File: config.mk
export PLATFORM = ihp-sg13g2
export DESIGN_NAME = imem_stream_loader
export DESIGN_NICKNAME = d
export VERILOG_FILES = /design/src/rtl/imem_stream_loader.sv
export SDC_FILE = /design/constraint.sdc
export NUM_CORES = 1
export LEC_CHECK = 0
export BUFFER_PORTS_ARGS = -buffer_cell sg13g2_buf_2
export CAP_MARGIN = 20
export CORE_MARGIN = 20
export CORE_UTILIZATION = 45
export CTS_CLUSTER_DIAMETER = 60
export DETAILED_ROUTE_END_ITERATION = 7
export PLACE_DENSITY = 0.67
export REMOVE_ABC_BUFFERS = 1
export SYNTH_ARGS = -nofsm -noshare
export SYNTH_HDL_FRONTEND = slang
export SYNTH_SLANG_ARGS = --single-unit
export TNS_END_PERCENT = 30
File: constraint.sdc
create_clock -name clk -period 4.2 [get_ports clk]
set_clock_uncertainty 0.15 [all_clocks]
set_input_delay 0.63 -clock clk [delete_from_list [all_inputs] [get_ports clk]]
set_output_delay 0.63 -clock clk [all_outputs]
set_load 0.01 [all_outputs]
File: src/rtl/imem_stream_loader.sv
// -----------------------------------------------------------------------------
// imem_stream_loader
//
// Writer side of the instruction memory. Takes a byte stream over a
// valid/ready handshake, packs it little-endian into 32-bit words and issues
// one word write (byte address, data, byte strobes) per completed or
// terminated word. The core is held in reset while an image is loading and is
// released once the image is complete.
//
// Optional build macro:
//   IMEM_STREAM_LOADER_CSUM_EN - when defined, csum is the running sum
//                                (mod 256) of all accepted bytes; when
//                                undefined, csum is tied to 0.
//
// Parameters:
//   ADDR_W     byte-address width of the instruction memory
//   MEM_BYTES  capacity in bytes (multiple of 4, <= 2**ADDR_W)
//
// Ports:
//   clk, rst_n          clock, asynchronous active-low reset
//   start               one-cycle pulse that begins a load (ignored in LOAD)
//   s_valid/s_data/
//   s_last/s_ready      byte stream handshake; s_last marks the final byte
//   w_en                one-cycle word write strobe
//   w_addr/w_data/
//   w_strb              word-aligned byte address, data, lane enables
//   byte_count          bytes accepted in the current load
//   busy / done         in LOAD / in DONE
//   err                 sticky overflow flag (capacity hit without s_last)
//   core_rst_n          active-low reset to the core
//   csum                stream checksum (see macro above)
// -----------------------------------------------------------------------------
module imem_stream_loader #(
  parameter int ADDR_W    = 7,
  parameter int MEM_BYTES = 128
) (
  input  logic              clk,
  input  logic              rst_n,
  input  logic              start,
  input  logic              s_valid,
  input  logic [7:0]        s_data,
  input  logic              s_last,
  output logic              s_ready,
  output logic              w_en,
  output logic [ADDR_W-1:0] w_addr,
  output logic [31:0]       w_data,
  output logic [3:0]        w_strb,
  output logic [7:0]        byte_count,
  output logic              busy,
  output logic              done,
  output logic              err,
  output logic              core_rst_n,
  output logic [7:0]        csum
);

  typedef enum logic [1:0] {
    ST_IDLE = 2'd0,
    ST_LOAD = 2'd1,
    ST_DONE = 2'd2
  } state_t;

  localparam logic [8:0] CAPACITY = 9'(MEM_BYTES);

  state_t state, state_nxt;

  // Word assembly buffer, next free lane, and address of the word being built.
  logic [31:0]       asm_buf;
  logic [3:0]        asm_strb;
  logic [1:0]        ptr;
  logic [ADDR_W-1:0] word_base;

  logic        accept;
  logic        start_load;
  logic [8:0]  count_nxt;
  logic        at_capacity;
  logic        flush;
  logic [31:0] buf_nxt;
  logic [3:0]  strb_nxt;

  // start is honoured from IDLE or DONE only.
  assign start_load  = start && (state != ST_LOAD);
  assign accept      = (state == ST_LOAD) && s_valid;
  assign count_nxt   = {1'b0, byte_count} + 9'd1;
  assign at_capacity = (count_nxt == CAPACITY);
  assign flush       = accept && ((ptr == 2'd3) || s_last || at_capacity);

  // Merge the incoming byte into its lane of the assembly buffer.
  always_comb begin
    // NOTE: every always_comb output gets a default first; without it a path
    // that skips an assignment infers a latch.
    buf_nxt  = asm_buf;
    strb_nxt = asm_strb | (4'b0001 << ptr);
    for (int k = 0; k < 4; k++) begin
      if (ptr == 2'(k)) buf_nxt[8*k +: 8] = s_data;
    end
  end

  // ---------------------------------------------------------------------------
  // FSM: state register
  // ---------------------------------------------------------------------------
  always_ff @(posedge clk or negedge rst_n) begin
    // NOTE: sequential state uses non-blocking assignments so every register
    // samples pre-edge values regardless of process ordering.
    if (!rst_n) state <= ST_IDLE;
    else        state <= state_nxt;
  end

  // FSM: next-state logic
  always_comb begin
    state_nxt = state;
    unique case (state)
      ST_IDLE: if (start) state_nxt = ST_LOAD;
      ST_LOAD: if (accept && (s_last || at_capacity)) state_nxt = ST_DONE;
      ST_DONE: if (start) state_nxt = ST_LOAD;
      default: state_nxt = ST_IDLE;
    endcase
  end

  // FSM: state-decoded outputs. core_rst_n follows the state register, so it
  // drops on the same edge that re-enters LOAD from DONE.
  always_comb begin
    s_ready    = (state == ST_LOAD);
    busy       = (state == ST_LOAD);
    done       = (state == ST_DONE);
    core_rst_n = (state == ST_DONE);
  end

  // ---------------------------------------------------------------------------
  // Datapath: byte packing, write port, counters
  // ---------------------------------------------------------------------------
  always_ff @(posedge clk or negedge rst_n) begin
    if (!rst_n) begin
      // A partially assembled word is dropped here and never written.
      asm_buf    <= '0;
      asm_strb   <= '0;
      ptr        <= '0;
      word_base  <= '0;
      byte_count <= '0;
      err        <= 1'b0;
      w_en       <= 1'b0;
      w_addr     <= '0;
      w_data     <= '0;
      w_strb     <= '0;
    end else begin
      w_en <= 1'b0;
      if (start_load) begin
        // Write-port registers keep the last write; only load state clears.
        asm_buf    <= '0;
        asm_strb   <= '0;
        ptr        <= '0;
        word_base  <= '0;
        byte_count <= '0;
        err        <= 1'b0;
      end else if (accept) begin
        byte_count <= count_nxt[7:0];
        if (at_capacity && !s_last) err <= 1'b1;
        if (flush) begin
          // Emit the word and clear the buffer on the same edge so the next
          // byte can land in lane 0 without a stall.
          w_en      <= 1'b1;
          w_addr    <= word_base;
          w_data    <= buf_nxt;
          w_strb    <= strb_nxt;
          word_base <= word_base + ADDR_W'(4);
          asm_buf   <= '0;
          asm_strb  <= '0;
          ptr       <= '0;
        end else begin
          asm_buf  <= buf_nxt;
          asm_strb <= strb_nxt;
          ptr      <= ptr + 2'd1;
        end
      end
    end
  end

`ifdef IMEM_STREAM_LOADER_CSUM_EN
  always_ff @(posedge clk or negedge rst_n) begin
    if (!rst_n)          csum <= '0;
    else if (start_load) csum <= '0;
    else if (accept)     csum <= csum + s_data;
  end
`else
  assign csum = 8'h00;
`endif

endmodule

# Word level (Yosys, flattened, before mapping)

Cells that the tools add are included.
Widths: inputs -> output; s select.

Word-level logic and storage cells: 72
Output and inout bits: 65
Input port bits: 13
Register bits after elaboration: 100

Multiplexer cells: 27
$add $sub $neg: 3
Bitwise operators: 2
Equality and inequality tests: 9
Reduce and logical (&&, ||, !) cells: 19
Shift-type cells: 1

Operator list:

| cell                | count |
|---|---|
| $mux 32             | 3 |
| $mux 8              | 6 |
| $mux 7              | 3 |
| $mux 4              | 3 |
| $mux 2              | 5 |
| $add 8x1->9 const B | 1 |
| $eq 9x8->1 const B  | 1 |
| $add 7x3->7 const B | 1 |
| $eq 2x2->1 const B  | 3 |
| $mux 1              | 6 |
| $ne 2x1->1 const B  | 3 |
| $reduce_and 2->1    | 3 |
| $reduce_bool 2->1   | 3 |
| $logic_and 1x1->1   | 5 |
| $eq 2x1->1 const B  | 2 |
| $logic_not 2->1     | 2 |
| $or 4x4->4          | 1 |
| $pmux 2 s2          | 1 |
| $shl 1x2->4 const A | 1 |
| $logic_or 1x1->1    | 3 |
| $reduce_and 3->1    | 1 |
| $add 2x1->2 const B | 1 |
| $reduce_or 2->1     | 1 |
| $logic_not 1->1     | 1 |
| $not 1->1           | 1 |

# Depth between registers and ports, before layout

Gate-level depths: netlist of run 1.

Word-level depth: 7
Mapped depth: 9

# Least setup slack after synthesis of run 1

OpenSTA, ideal clock, no wires.

Kind: in2reg
Start point: input s_last
End point: register w_data[14]
Path buffers: 4
Required time: 3,928 ps
Arrival time: 1,324 ps
Setup slack: 2,604 ps
Setup time: 122 ps
Stages on the path: 8
Cell sequence: buf_1 a21oi_1 a21o_1 buf_8 inv_8 buf_16 buf_16 mux2_1

Cells in the longest elaborated chain, start to end: 4

RTL lines:

| what                              | line | source |
|---|---|---|
| from (decl)                       | 42   | `input logic s_last,` |
| $logic_or 1x1->1 (2 in a row)     | 85   | `assign flush = accept && ((ptr == 2'd3) \|\| s_last \|\| at_capacity);` |
| $logic_and 1x1->1                 | 85   |  |
| $reduce_and 3->1 (no source line) | n/a  |  |
| to (signal assigned)              | 162  | `w_data <= buf_nxt;` |
| to (decl)                         | 46   | `output logic [31:0] w_data,` |

No other way between the ends.
A chain may end at the register's enable or synchronous reset.

# Worst setup path after layout of run 1

Start point: register byte_count[3]
End point: register w_data[30]

Cells in the longest elaborated chain, start to end: 5

RTL lines:

| what                              | line | source |
|---|---|---|
| from (decl)                       | 48   | `output logic [7:0] byte_count,` |
| from (signal assigned)            | 155  | `byte_count <= count_nxt[7:0];` |
| $add 8x1->9                       | 83   | `assign count_nxt = {1'b0, byte_count} + 9'd1;` |
| $eq 9x8->1                        | 84   | `assign at_capacity = (count_nxt == CAPACITY);` |
| $logic_or 1x1->1                  | 85   |  |
| $logic_and 1x1->1                 | 85   |  |
| $reduce_and 3->1 (no source line) | n/a  |  |

No other way between the ends.

==> reports/qor.txt, run 1 <==
status -> complete, but fails checks
violated checks -> max-fanout violations
startpoint types -> flop
initial cell density of the core -> 46.8%
Slew HR -> 85.4%
P_leak -> 601 nW
CP max stage cell -> or4_1
Max Fanout on Critical Path -> 8
Yosys reg bits -> 96
largest net degree at the start of global routing -> 17
die height -> 177 um
Finished Cell Area -> 9340 sq um
Final period util -> 49.6%
max_cap viols -> 0
Synth Cell Area -> 8480 sq um
Final min period -> 2080 ps
io pins -> 78
global-route wire length before repair -> 22.5 mm
post-synthesis instance total -> 416
row count -> 35
die area -> 31,400 sq um
max-fanout violation count -> 1
count leader, synth -> dfrbpq_1
setup bufs post-CTS -> 0
H-tree depth -> 4
Inserted Diodes -> 0
TritonCTS buffer count -> 17
Levels on crit path -> 8
root buf cell -> buf_4
worst-skew pair later-pin latency -> 340 ps
I/O Buffers -> 67
pre-CTS worst setup slack -> 1960 ps
Worst Hold Depth -> 1
Layout Nets -> 520
DR vias/cell -> 6.26
RSZ-0062 raised after global routing -> false
ranking of synthesized cells by area -> dfrbpq_1 (55%), mux2_1 (18%), o21ai_1 (4.1%), a22oi_1 (3.2%), nand2_1 (2.9%)
Tapcells -> 0
total power -> 2.64 mW
post-DP HPWL -> 11.2 mm
GR Overflow Total -> 0
Clock Tree Buf Depth -> 2
Critical Path AT -> 2150 ps
Area after DPL -> 8940 sq um
Area Overhead vs Synth -> 10.2%
# setup viols final -> 0
final hold vios -> 0
post-route core utilization -> 51.6%
routability-driven placement congestion ratio -> 0.524
number of detailed-route iterations in the first pass -> 4
Die Span X -> 177 um
TritonCTS clock tree -> done
mean post-synth cell area -> 20.4 sq um
HP Class -> flop to flop
Seq/Total Area, Yosys -> 55.5%
Setup TNS -> 0 ps
WL final -> 14.6 mm
Worst Path Required -> 4270 ps
CTS Hold Bufs -> 0
critical path type -> flop to flop
DR vias -> 3,159
placed cells -> 488
Routed Antenna Nets -> 0
clock sinks -> 96
Worst setup EP type -> flop
Yosys top cell area share -> 55.5%
layout cell share with drive strength beyond 1 -> 18.0%
Total GRT Usage -> 6.41%
CP top delay family -> buffers and inverters
Slew Viols, Final -> 0
most used cell, CP -> buf_1
antenna violations before repair -> 0
WP buf/inv -> 4
worst hold slack -> 132 ps
Final Non-Filler Cells -> 505
vias in the first global route -> 3,323
Iter 0 DRT Violations -> 147
detailed-route DRC error count -> 0
per-cell routed wire length -> 29.0 um
CP peak stage delay -> 340 ps
core region area -> 18,100 sq um
Max IR drop VDD -> 2.20 mV
Reg clk slew, reported paths -> 30 ps
Worst R2R Path Depth -> 8
r2r setup slk -> 2120 ps
most common library cells after synthesis -> dfrbpq_1 (96), mux2_1 (85), o21ai_1 (38)
area leader, netlist -> dfrbpq_1
worst-path cell chain -> nand2_2 -> or4_1 -> a21o_1 -> inv_8 -> buf_1 -> buf_1 -> buf_1 -> mux2_1
cts repair resizes -> 0
final setup margin -> 2120 ps
highest clock rate -> 480 MHz
worst slew pin tran -> 367 ps
ys flop type -> dfrbpq_1
unique cell type count in the Yosys netlist -> 32
Pwr Density -> 283 nW/um^2
Yosys warnings -> 1
logic make-up (layout without fill, tap and decap cells):
group                  Yosys count  count (layout)  synth area share [%]
AO/OA/AOI/OAI                   72              72                  8.36
XOR/XNOR                         6               6                  1.03
buffers and inverters           64             144                  7.34
flip-flops                      96              96                  55.5
multiplexers                    85              85                  18.2
other                            1              10                0.0856
AND/OR/NAND/NOR                 92              92                  9.49
registers in the layout, summed over array words and instances (netlist names):
register / count
asm_buf: 32
w_data: 32
byte_count: 8
w_addr: 5
word_base: 5
asm_strb: 4
w_strb: 4
ptr: 2
state: 2
err: 1
w_en: 1
metal layers:
layer	up-vias	global-route usage [%]	routed length, um
Metal5	-	0	0
Metal4	0	0	160
Metal3	32	10.6	6840
Metal2	1455	15.6	7650
Metal1	1672	-	-
area by class of cell:
cell class,count,area (sq um)
tie cells,10,72.6
fillers,992,8760
repair buffers,111,927
inverters,16,99.8
flip-flops and latches,96,4700
clock buffers,17,392
multi-input cells,255,3140
placed cells by master (no fill, tap or decap), drive strengths merged:
master / synthesis / layout
buf: 48 / 128
dfrbpq: 96 / 96
mux2: 85 / 85
o21ai: 38 / 38
nand2: 37 / 37
a22oi: 25 / 25
nor2: 23 / 23
inv: 16 / 16
tielo: 1 / 10
and3: 9 / 9
a21oi: 6 / 6
nor3: 5 / 5
nand3: 5 / 5
xnor2: 5 / 5
nor4: 4 / 4
nand2b: 3 / 3
a21o: 3 / 3
nor2b: 2 / 2
or4: 1 / 1
nand3b: 1 / 1
and2: 1 / 1
or2: 1 / 1
xor2: 1 / 1
worst register-to-register path, delay by kind of cell, from the launching register on:
family | cells | stage delay, ps
flops | 1 | 220
buf+inv | 4 | 740
mux | 1 | 200
compound gates | 1 | 210
simple gates | 2 | 450
report_power, final:
part	internal, mW	total (mW)	switching (mW)
registers	1.49	1.56	0.0723
logic	0.284	0.576	0.293
clock network	0.287	0.502	0.214
total	2.06	2.64	0.579
worst paths after layout:
kind / end / from
max: w_data[30] / byte_count[3]
min: asm_buf[31] / asm_buf[31]
max reg2reg: w_data[30] / byte_count[3]
min reg2reg: asm_buf[31] / asm_buf[31]
max in group asynchronous: w_data[17] / rst_n
min in group asynchronous: word_base[2] / rst_n
Note: power is estimated with default switching activity, not from simulation.
==> run 2, diff against run 1 <==
clock period = 2.04 ns   (was 4.2 ns; I/O delays follow)
==> reports/qor.txt, run 2 (synthesis results as in run 1) <==
area of the multi-input gates -> 3140 sq um (unchanged)
max-fanout violation count -> 1 (unchanged)
worst-skew pair later-pin latency -> 330 ps (about the same)
routability-driven placement congestion ratio -> 0.522 (-0.55%)
Tapcells -> 0 (unchanged)
Final period util -> 80.7% (+31 points)
Clock Tree Buf Depth -> 2 (unchanged)
Critical Path AT -> 1710 ps (-440 ps)
DR vias -> 3,231 (+2.3%)
Routed Antenna Nets -> 0 (unchanged)
max_cap viols -> 0 (unchanged)
global-route wire length before repair -> 23.4 mm (+4.0%)
Die Span X -> 177 um (unchanged)
Pwr Density -> 580 nW/um^2 (+110%)
Layout Nets -> 530 (+1.9%)
Max Fanout on Critical Path -> 8 (unchanged)
critical path type -> flop to flop
Reg clk slew, reported paths -> 40 ps (about the same)
Inserted Diodes -> 0 (unchanged)
per-cell routed wire length -> 29.3 um (+1.2%)
Setup TNS -> 0 ps (unchanged)
Worst setup EP type -> flop
WL final -> 15.1 mm (+3.2%)
P_leak -> 599 nW (-0.33%)
post-route core utilization -> 52.0% (+0.41 points)
Iter 0 DRT Violations -> 148 (+0.68%)
Filler cells -> 988 (-0.40%)
Worst Path Required -> 2110 ps (-2160 ps)
TritonCTS buffer count -> 17 (unchanged)
largest net degree at the start of global routing -> 17 (unchanged)
worst hold slack -> 70.5 ps (-61.8 ps)
io pins -> 78 (unchanged)
Storage cell area -> 4700 sq um (unchanged)
layout cell share with drive strength beyond 1 -> 17.9% (-0.16 points)
startpoint types -> flop
# setup viols final -> 0 (unchanged)
RSZ-0062 raised after global routing -> false
initial cell density of the core -> 46.8% (unchanged)
detailed-route DRC error count -> 0 (unchanged)
Max IR drop VDD -> 4.97 mV (+130%)
violated checks -> max-fanout violations
most common cell after layout, fill and taps aside -> dfrbpq_1
die height -> 177 um (unchanged)
setup bufs post-CTS -> 0 (unchanged)
Slew Viols, Final -> 0 (unchanged)
highest clock rate -> 607 MHz (+26%)
Area Overhead vs Synth -> 11.0%
clock sinks -> 96 (unchanged)
root buf cell -> buf_4
cts repair resizes -> 0 (unchanged)
status -> complete, but fails checks
Largest regs -> asm_buf: 32 flops, w_data: 32 flops, byte_count: 8 flops
core region area -> 18,100 sq um (unchanged)
number of detailed-route iterations in the first pass -> 4 (unchanged)
Slew HR -> 87.3% (+2.0 points)
die area -> 31,400 sq um (unchanged)
antenna violations before repair -> 0 (unchanged)
Final min period -> 1650 ps (-435 ps)
most frequent cells in the layout -> dfrbpq_1 (96), mux2_1 (85), buf_2 (68), buf_1 (53), o21ai_1 (38)
HP Class -> input pin to asynchronous set/reset pin
post-DP HPWL -> 11.6 mm (+4.4%)
CTS Hold Bufs -> 0 (unchanged)
Total GRT Usage -> 6.67% (+0.26 points)
I/O Buffers -> 67 (unchanged)
DR vias/cell -> 6.27 (+0.29%)
worst slew pin tran -> 317 ps (-49.9 ps)
vias in the first global route -> 3,487 (+4.9%)
H-tree depth -> 4 (unchanged)
GR Overflow Total -> 0 (unchanged)
row count -> 35 (unchanged)
final hold vios -> 0 (unchanged)
TritonCTS clock tree -> done
-- run 2: final cells by class --
| cell class | instances | share of cell area, % |
|---|---|---|
| inverter | 16 | 1.06 |
| tie | 10 | 0.771 |
| sequential | 96 | 50.0 |
| timing repair buffer | 121 | 10.6 |
| clock buffer | 17 | 4.16 |
| multi-input combinational | 255 | 33.4 |
-- run 2: per-layer routing --
layer | wire, um | part of all wire, % | global-route usage (%) | up-vias
Metal5 | 0 | 0 | 0 | -
Metal4 | 194 | 1.3 | 0 | 0
Metal3 | 7150 | 47 | 11.1 | 44
Metal2 | 7770 | 51 | 16.1 | 1485
Metal1 | - | - | - | 1702
-- run 2: worst paths after layout --
kind                               startpoint      endpoint  cells after the start  slack, ps
worst max register to register  byte_count[3]  word_base[2]                      6        390
worst max-delay path            byte_count[3]  word_base[2]                      6        390
max in group asynchronous               rst_n     w_data[8]                      3       1150
min in group clk                    s_data[0]    asm_buf[8]                      3         70
worst min register to register    asm_buf[25]   asm_buf[25]                      1        130
worst min-delay path                    rst_n  word_base[3]                      1         70
-- run 2: where the power goes --
| part | switching [mW] | internal (mW) |
|---|---|---|
| clock | 0.440 | 0.591 |
| sequential | 0.162 | 3.06 |
| combinational | 0.608 | 0.596 |
-- run 2: critical path, stage by stage, from the launching register on --
cell	delay, ps
dfrbpq_1	220
nand2_2	100
or4_1	330
a21o_1	210
buf_1	160
buf_1	180
mux2_1	170
-- run 2: per-stage QoR --
step	total power, mW	setup WS, ps	instances	cell area (sq um)
4_1_cts	5.50	398	515	9410
3_5_place_dp	4.47	403	498	9020
3_3_place_gp	4.43	447	498	9020
5_1_grt	5.69	305	515	9410
2_1_floorplan	3.93	299	377	8020
6_report	5.46	394	515	9410
==> run 3, diff against run 2 <==
clock period = 1.7 ns   (was 2.04 ns; I/O delays follow)
==> reports/qor.txt, run 3 (synthesis results as in run 1) <==
Slew HR -> 86.7% (-0.66 points)
r2r setup slk -> 160 ps (-240 ps)
worst-path cell chain -> nand2_2 -> or4_1 -> a21o_1 -> buf_1 -> buf_1 -> mux2_1
per-cell routed wire length -> 28.8 um (-1.9%)
WL final -> 14.9 mm (-1.7%)
reg-to-reg critical path startpoint -> byte_count[3]
Inserted Diodes -> 0 (unchanged)
Metal3 WL -> 7.07 mm (-1.1%)
most common cell after layout, fill and taps aside -> dfrbpq_1
Final Non-Filler Cells -> 516 (+0.19%)
detailed-route DRC error count -> 0 (unchanged)
die height -> 177 um (unchanged)
max_cap viols -> 0 (unchanged)
DR vias/cell -> 6.30 (+0.45%)
most frequent cells in the layout -> dfrbpq_1 (96), mux2_1 (85), buf_2 (70), buf_1 (51), o21ai_1 (38)
Worst setup EP type -> flop
CP max stage cell -> or4_1
Routed Antenna Nets -> 0 (unchanged)
Setup TNS -> 0 ps (unchanged)
Max IR drop VDD -> 5.11 mV (+2.7%)
I/O Buffers -> 67 (unchanged)
Reg clk slew, reported paths -> 40 ps (about the same)
HP Class -> input pin to flop
final hold vios -> 0 (unchanged)
highest clock rate -> 648 MHz (+6.6%)
Finished Cell Area -> 9440 sq um (+0.29%)
WP buf/inv -> 2 (unchanged)
placed cells -> 499 (+0.20%)
Hold Path End -> asm_buf[10]
DR vias -> 3,252 (+0.65%)
clock sinks -> 96 (unchanged)
layout cell share with drive strength beyond 1 -> 18.4% (+0.55 points)
post-route core utilization -> 52.2% (+0.15 points)
final setup margin -> 156 ps (-238 ps)
Total GRT Usage -> 6.60% (-0.066 points)
reg-to-reg endpoint -> w_addr[3]
antenna violations before repair -> 0 (unchanged)
P_leak -> 594 nW (-0.97%)
post-DP HPWL -> 11.5 mm (-1.3%)
RSZ-0062 raised after global routing -> false
worst-skew pair later-pin latency -> 340 ps (about the same)
Slew Viols, Final -> 0 (unchanged)
Worst R2R Path Depth -> 6 (unchanged)
Final min period -> 1540 ps (-102 ps)
H-tree depth -> 4 (unchanged)
root buf cell -> buf_4
critical path type -> flop to flop
die area -> 31,400 sq um (unchanged)
Filler cells -> 999 (+1.1%)
worst hold slack -> 25.4 ps (-45.1 ps)
initial cell density of the core -> 46.8% (unchanged)
vias in the first global route -> 3,474 (-0.37%)
core region area -> 18,100 sq um (unchanged)
most used cell, CP -> buf_1
CTS Hold Bufs -> 0 (unchanged)
routability-driven placement congestion ratio -> 0.525 (+0.73%)
TritonCTS clock tree -> done
Area Overhead vs Synth -> 11.4%
status -> complete, but fails checks
row count -> 35 (unchanged)
Die Span X -> 177 um (unchanged)
Metal4 wire len -> 359 um (+85%)
Critical Path AT -> 1610 ps (-100 ps)
startpoint types -> flop
pre-CTS worst setup slack -> 167 ps (-236 ps)
violated checks -> max-fanout violations
largest net degree at the start of global routing -> 17 (unchanged)
number of detailed-route iterations in the first pass -> 4 (unchanged)
GR Overflow Total -> 0 (unchanged)
Metal2 wire length -> 7.43 mm (-4.4%)
global-route wire length before repair -> 23.2 mm (-0.92%)
setup bufs post-CTS -> 0 (unchanged)
Worst Path Required -> 1770 ps (-340 ps)
Pwr Density -> 693 nW/um^2 (+19%)
Final period util -> 90.8% (+10 points)
max-fanout violation count -> 1 (unchanged)
Area after DPL -> 9050 sq um (+0.30%)
Max Fanout on Critical Path -> 8 (unchanged)
# setup viols final -> 0 (unchanged)
worst slew pin tran -> 334 ps (+16.5 ps)
Tapcells -> 0 (unchanged)
Iter 0 DRT Violations -> 124 (-16%)
CP peak stage delay -> 240 ps (-90 ps)
Clock Tree Buf Depth -> 2 (unchanged)
Worst Hold Depth -> 3
min-delay src -> s_data[2]
cts repair resizes -> 0 (unchanged)
TritonCTS buffer count -> 17 (unchanged)
Layout Nets -> 531 (+0.19%)
Largest regs -> asm_buf: 32 flops, w_data: 32 flops, byte_count: 8 flops
total power -> 6.54 mW (+20%)
CP top delay family -> buffers and inverters
io pins -> 78 (unchanged)
-- run 3: cell count changes in the layout (fill, tap and decap cells not counted) --
cell / change
buf_1: -2
buf_2: +2
buf_8: +1
-- run 3: worst max-delay path by stage --
| stage | endpoint | depth (start not counted) | startpoint |
|---|---|---|---|
| final | w_addr[3] | 6 | byte_count[3] |
| after global routing | word_base[2] | 6 | byte_count[4] |
| after CTS | w_addr[3] | 6 | byte_count[3] |
| after detailed placement | w_addr[3] | 6 | byte_count[3] |
| after global placement | w_addr[4] | 6 | byte_count[3] |
| after floorplan | w_data[16] | 4 | ptr[1] |
-- run 3: final cells by class --
type / instances / area (sq um) / area share, %
timing repair buffer: 122 / 1030 / 10.9
clock buffer: 17 / 392 / 4.15
tie: 10 / 72.6 / 0.769
sequential: 96 / 4700 / 49.8
inverter: 16 / 99.8 / 1.06
multi-input combinational: 255 / 3140 / 33.3
-- run 3: power by group --
part	internal, mW	switching (mW)	total, mW
clock	0.710	0.523	1.23
combinational	0.722	0.727	1.45
sequential	3.67	0.182	3.86
total	5.11	1.43	6.54
-- run 3: per-layer routing --
| layer | part of all wire, % | track usage, % | vias up |
|---|---|---|---|
| Metal5 | 0 | 0 | - |
| Metal4 | 2.4 | 0.0436 | 0 |
| Metal3 | 48 | 11.2 | 69 |
| Metal2 | 50 | 15.7 | 1482 |
| Metal1 | - | - | 1701 |
-- run 3: worst register-to-register path, stage by stage (launching register included) --
cell	delay, ps
dfrbpq_1	220
nand2_2	110
or4_1	240
a21o_1	180
buf_1	170
buf_1	190
mux2_1	170
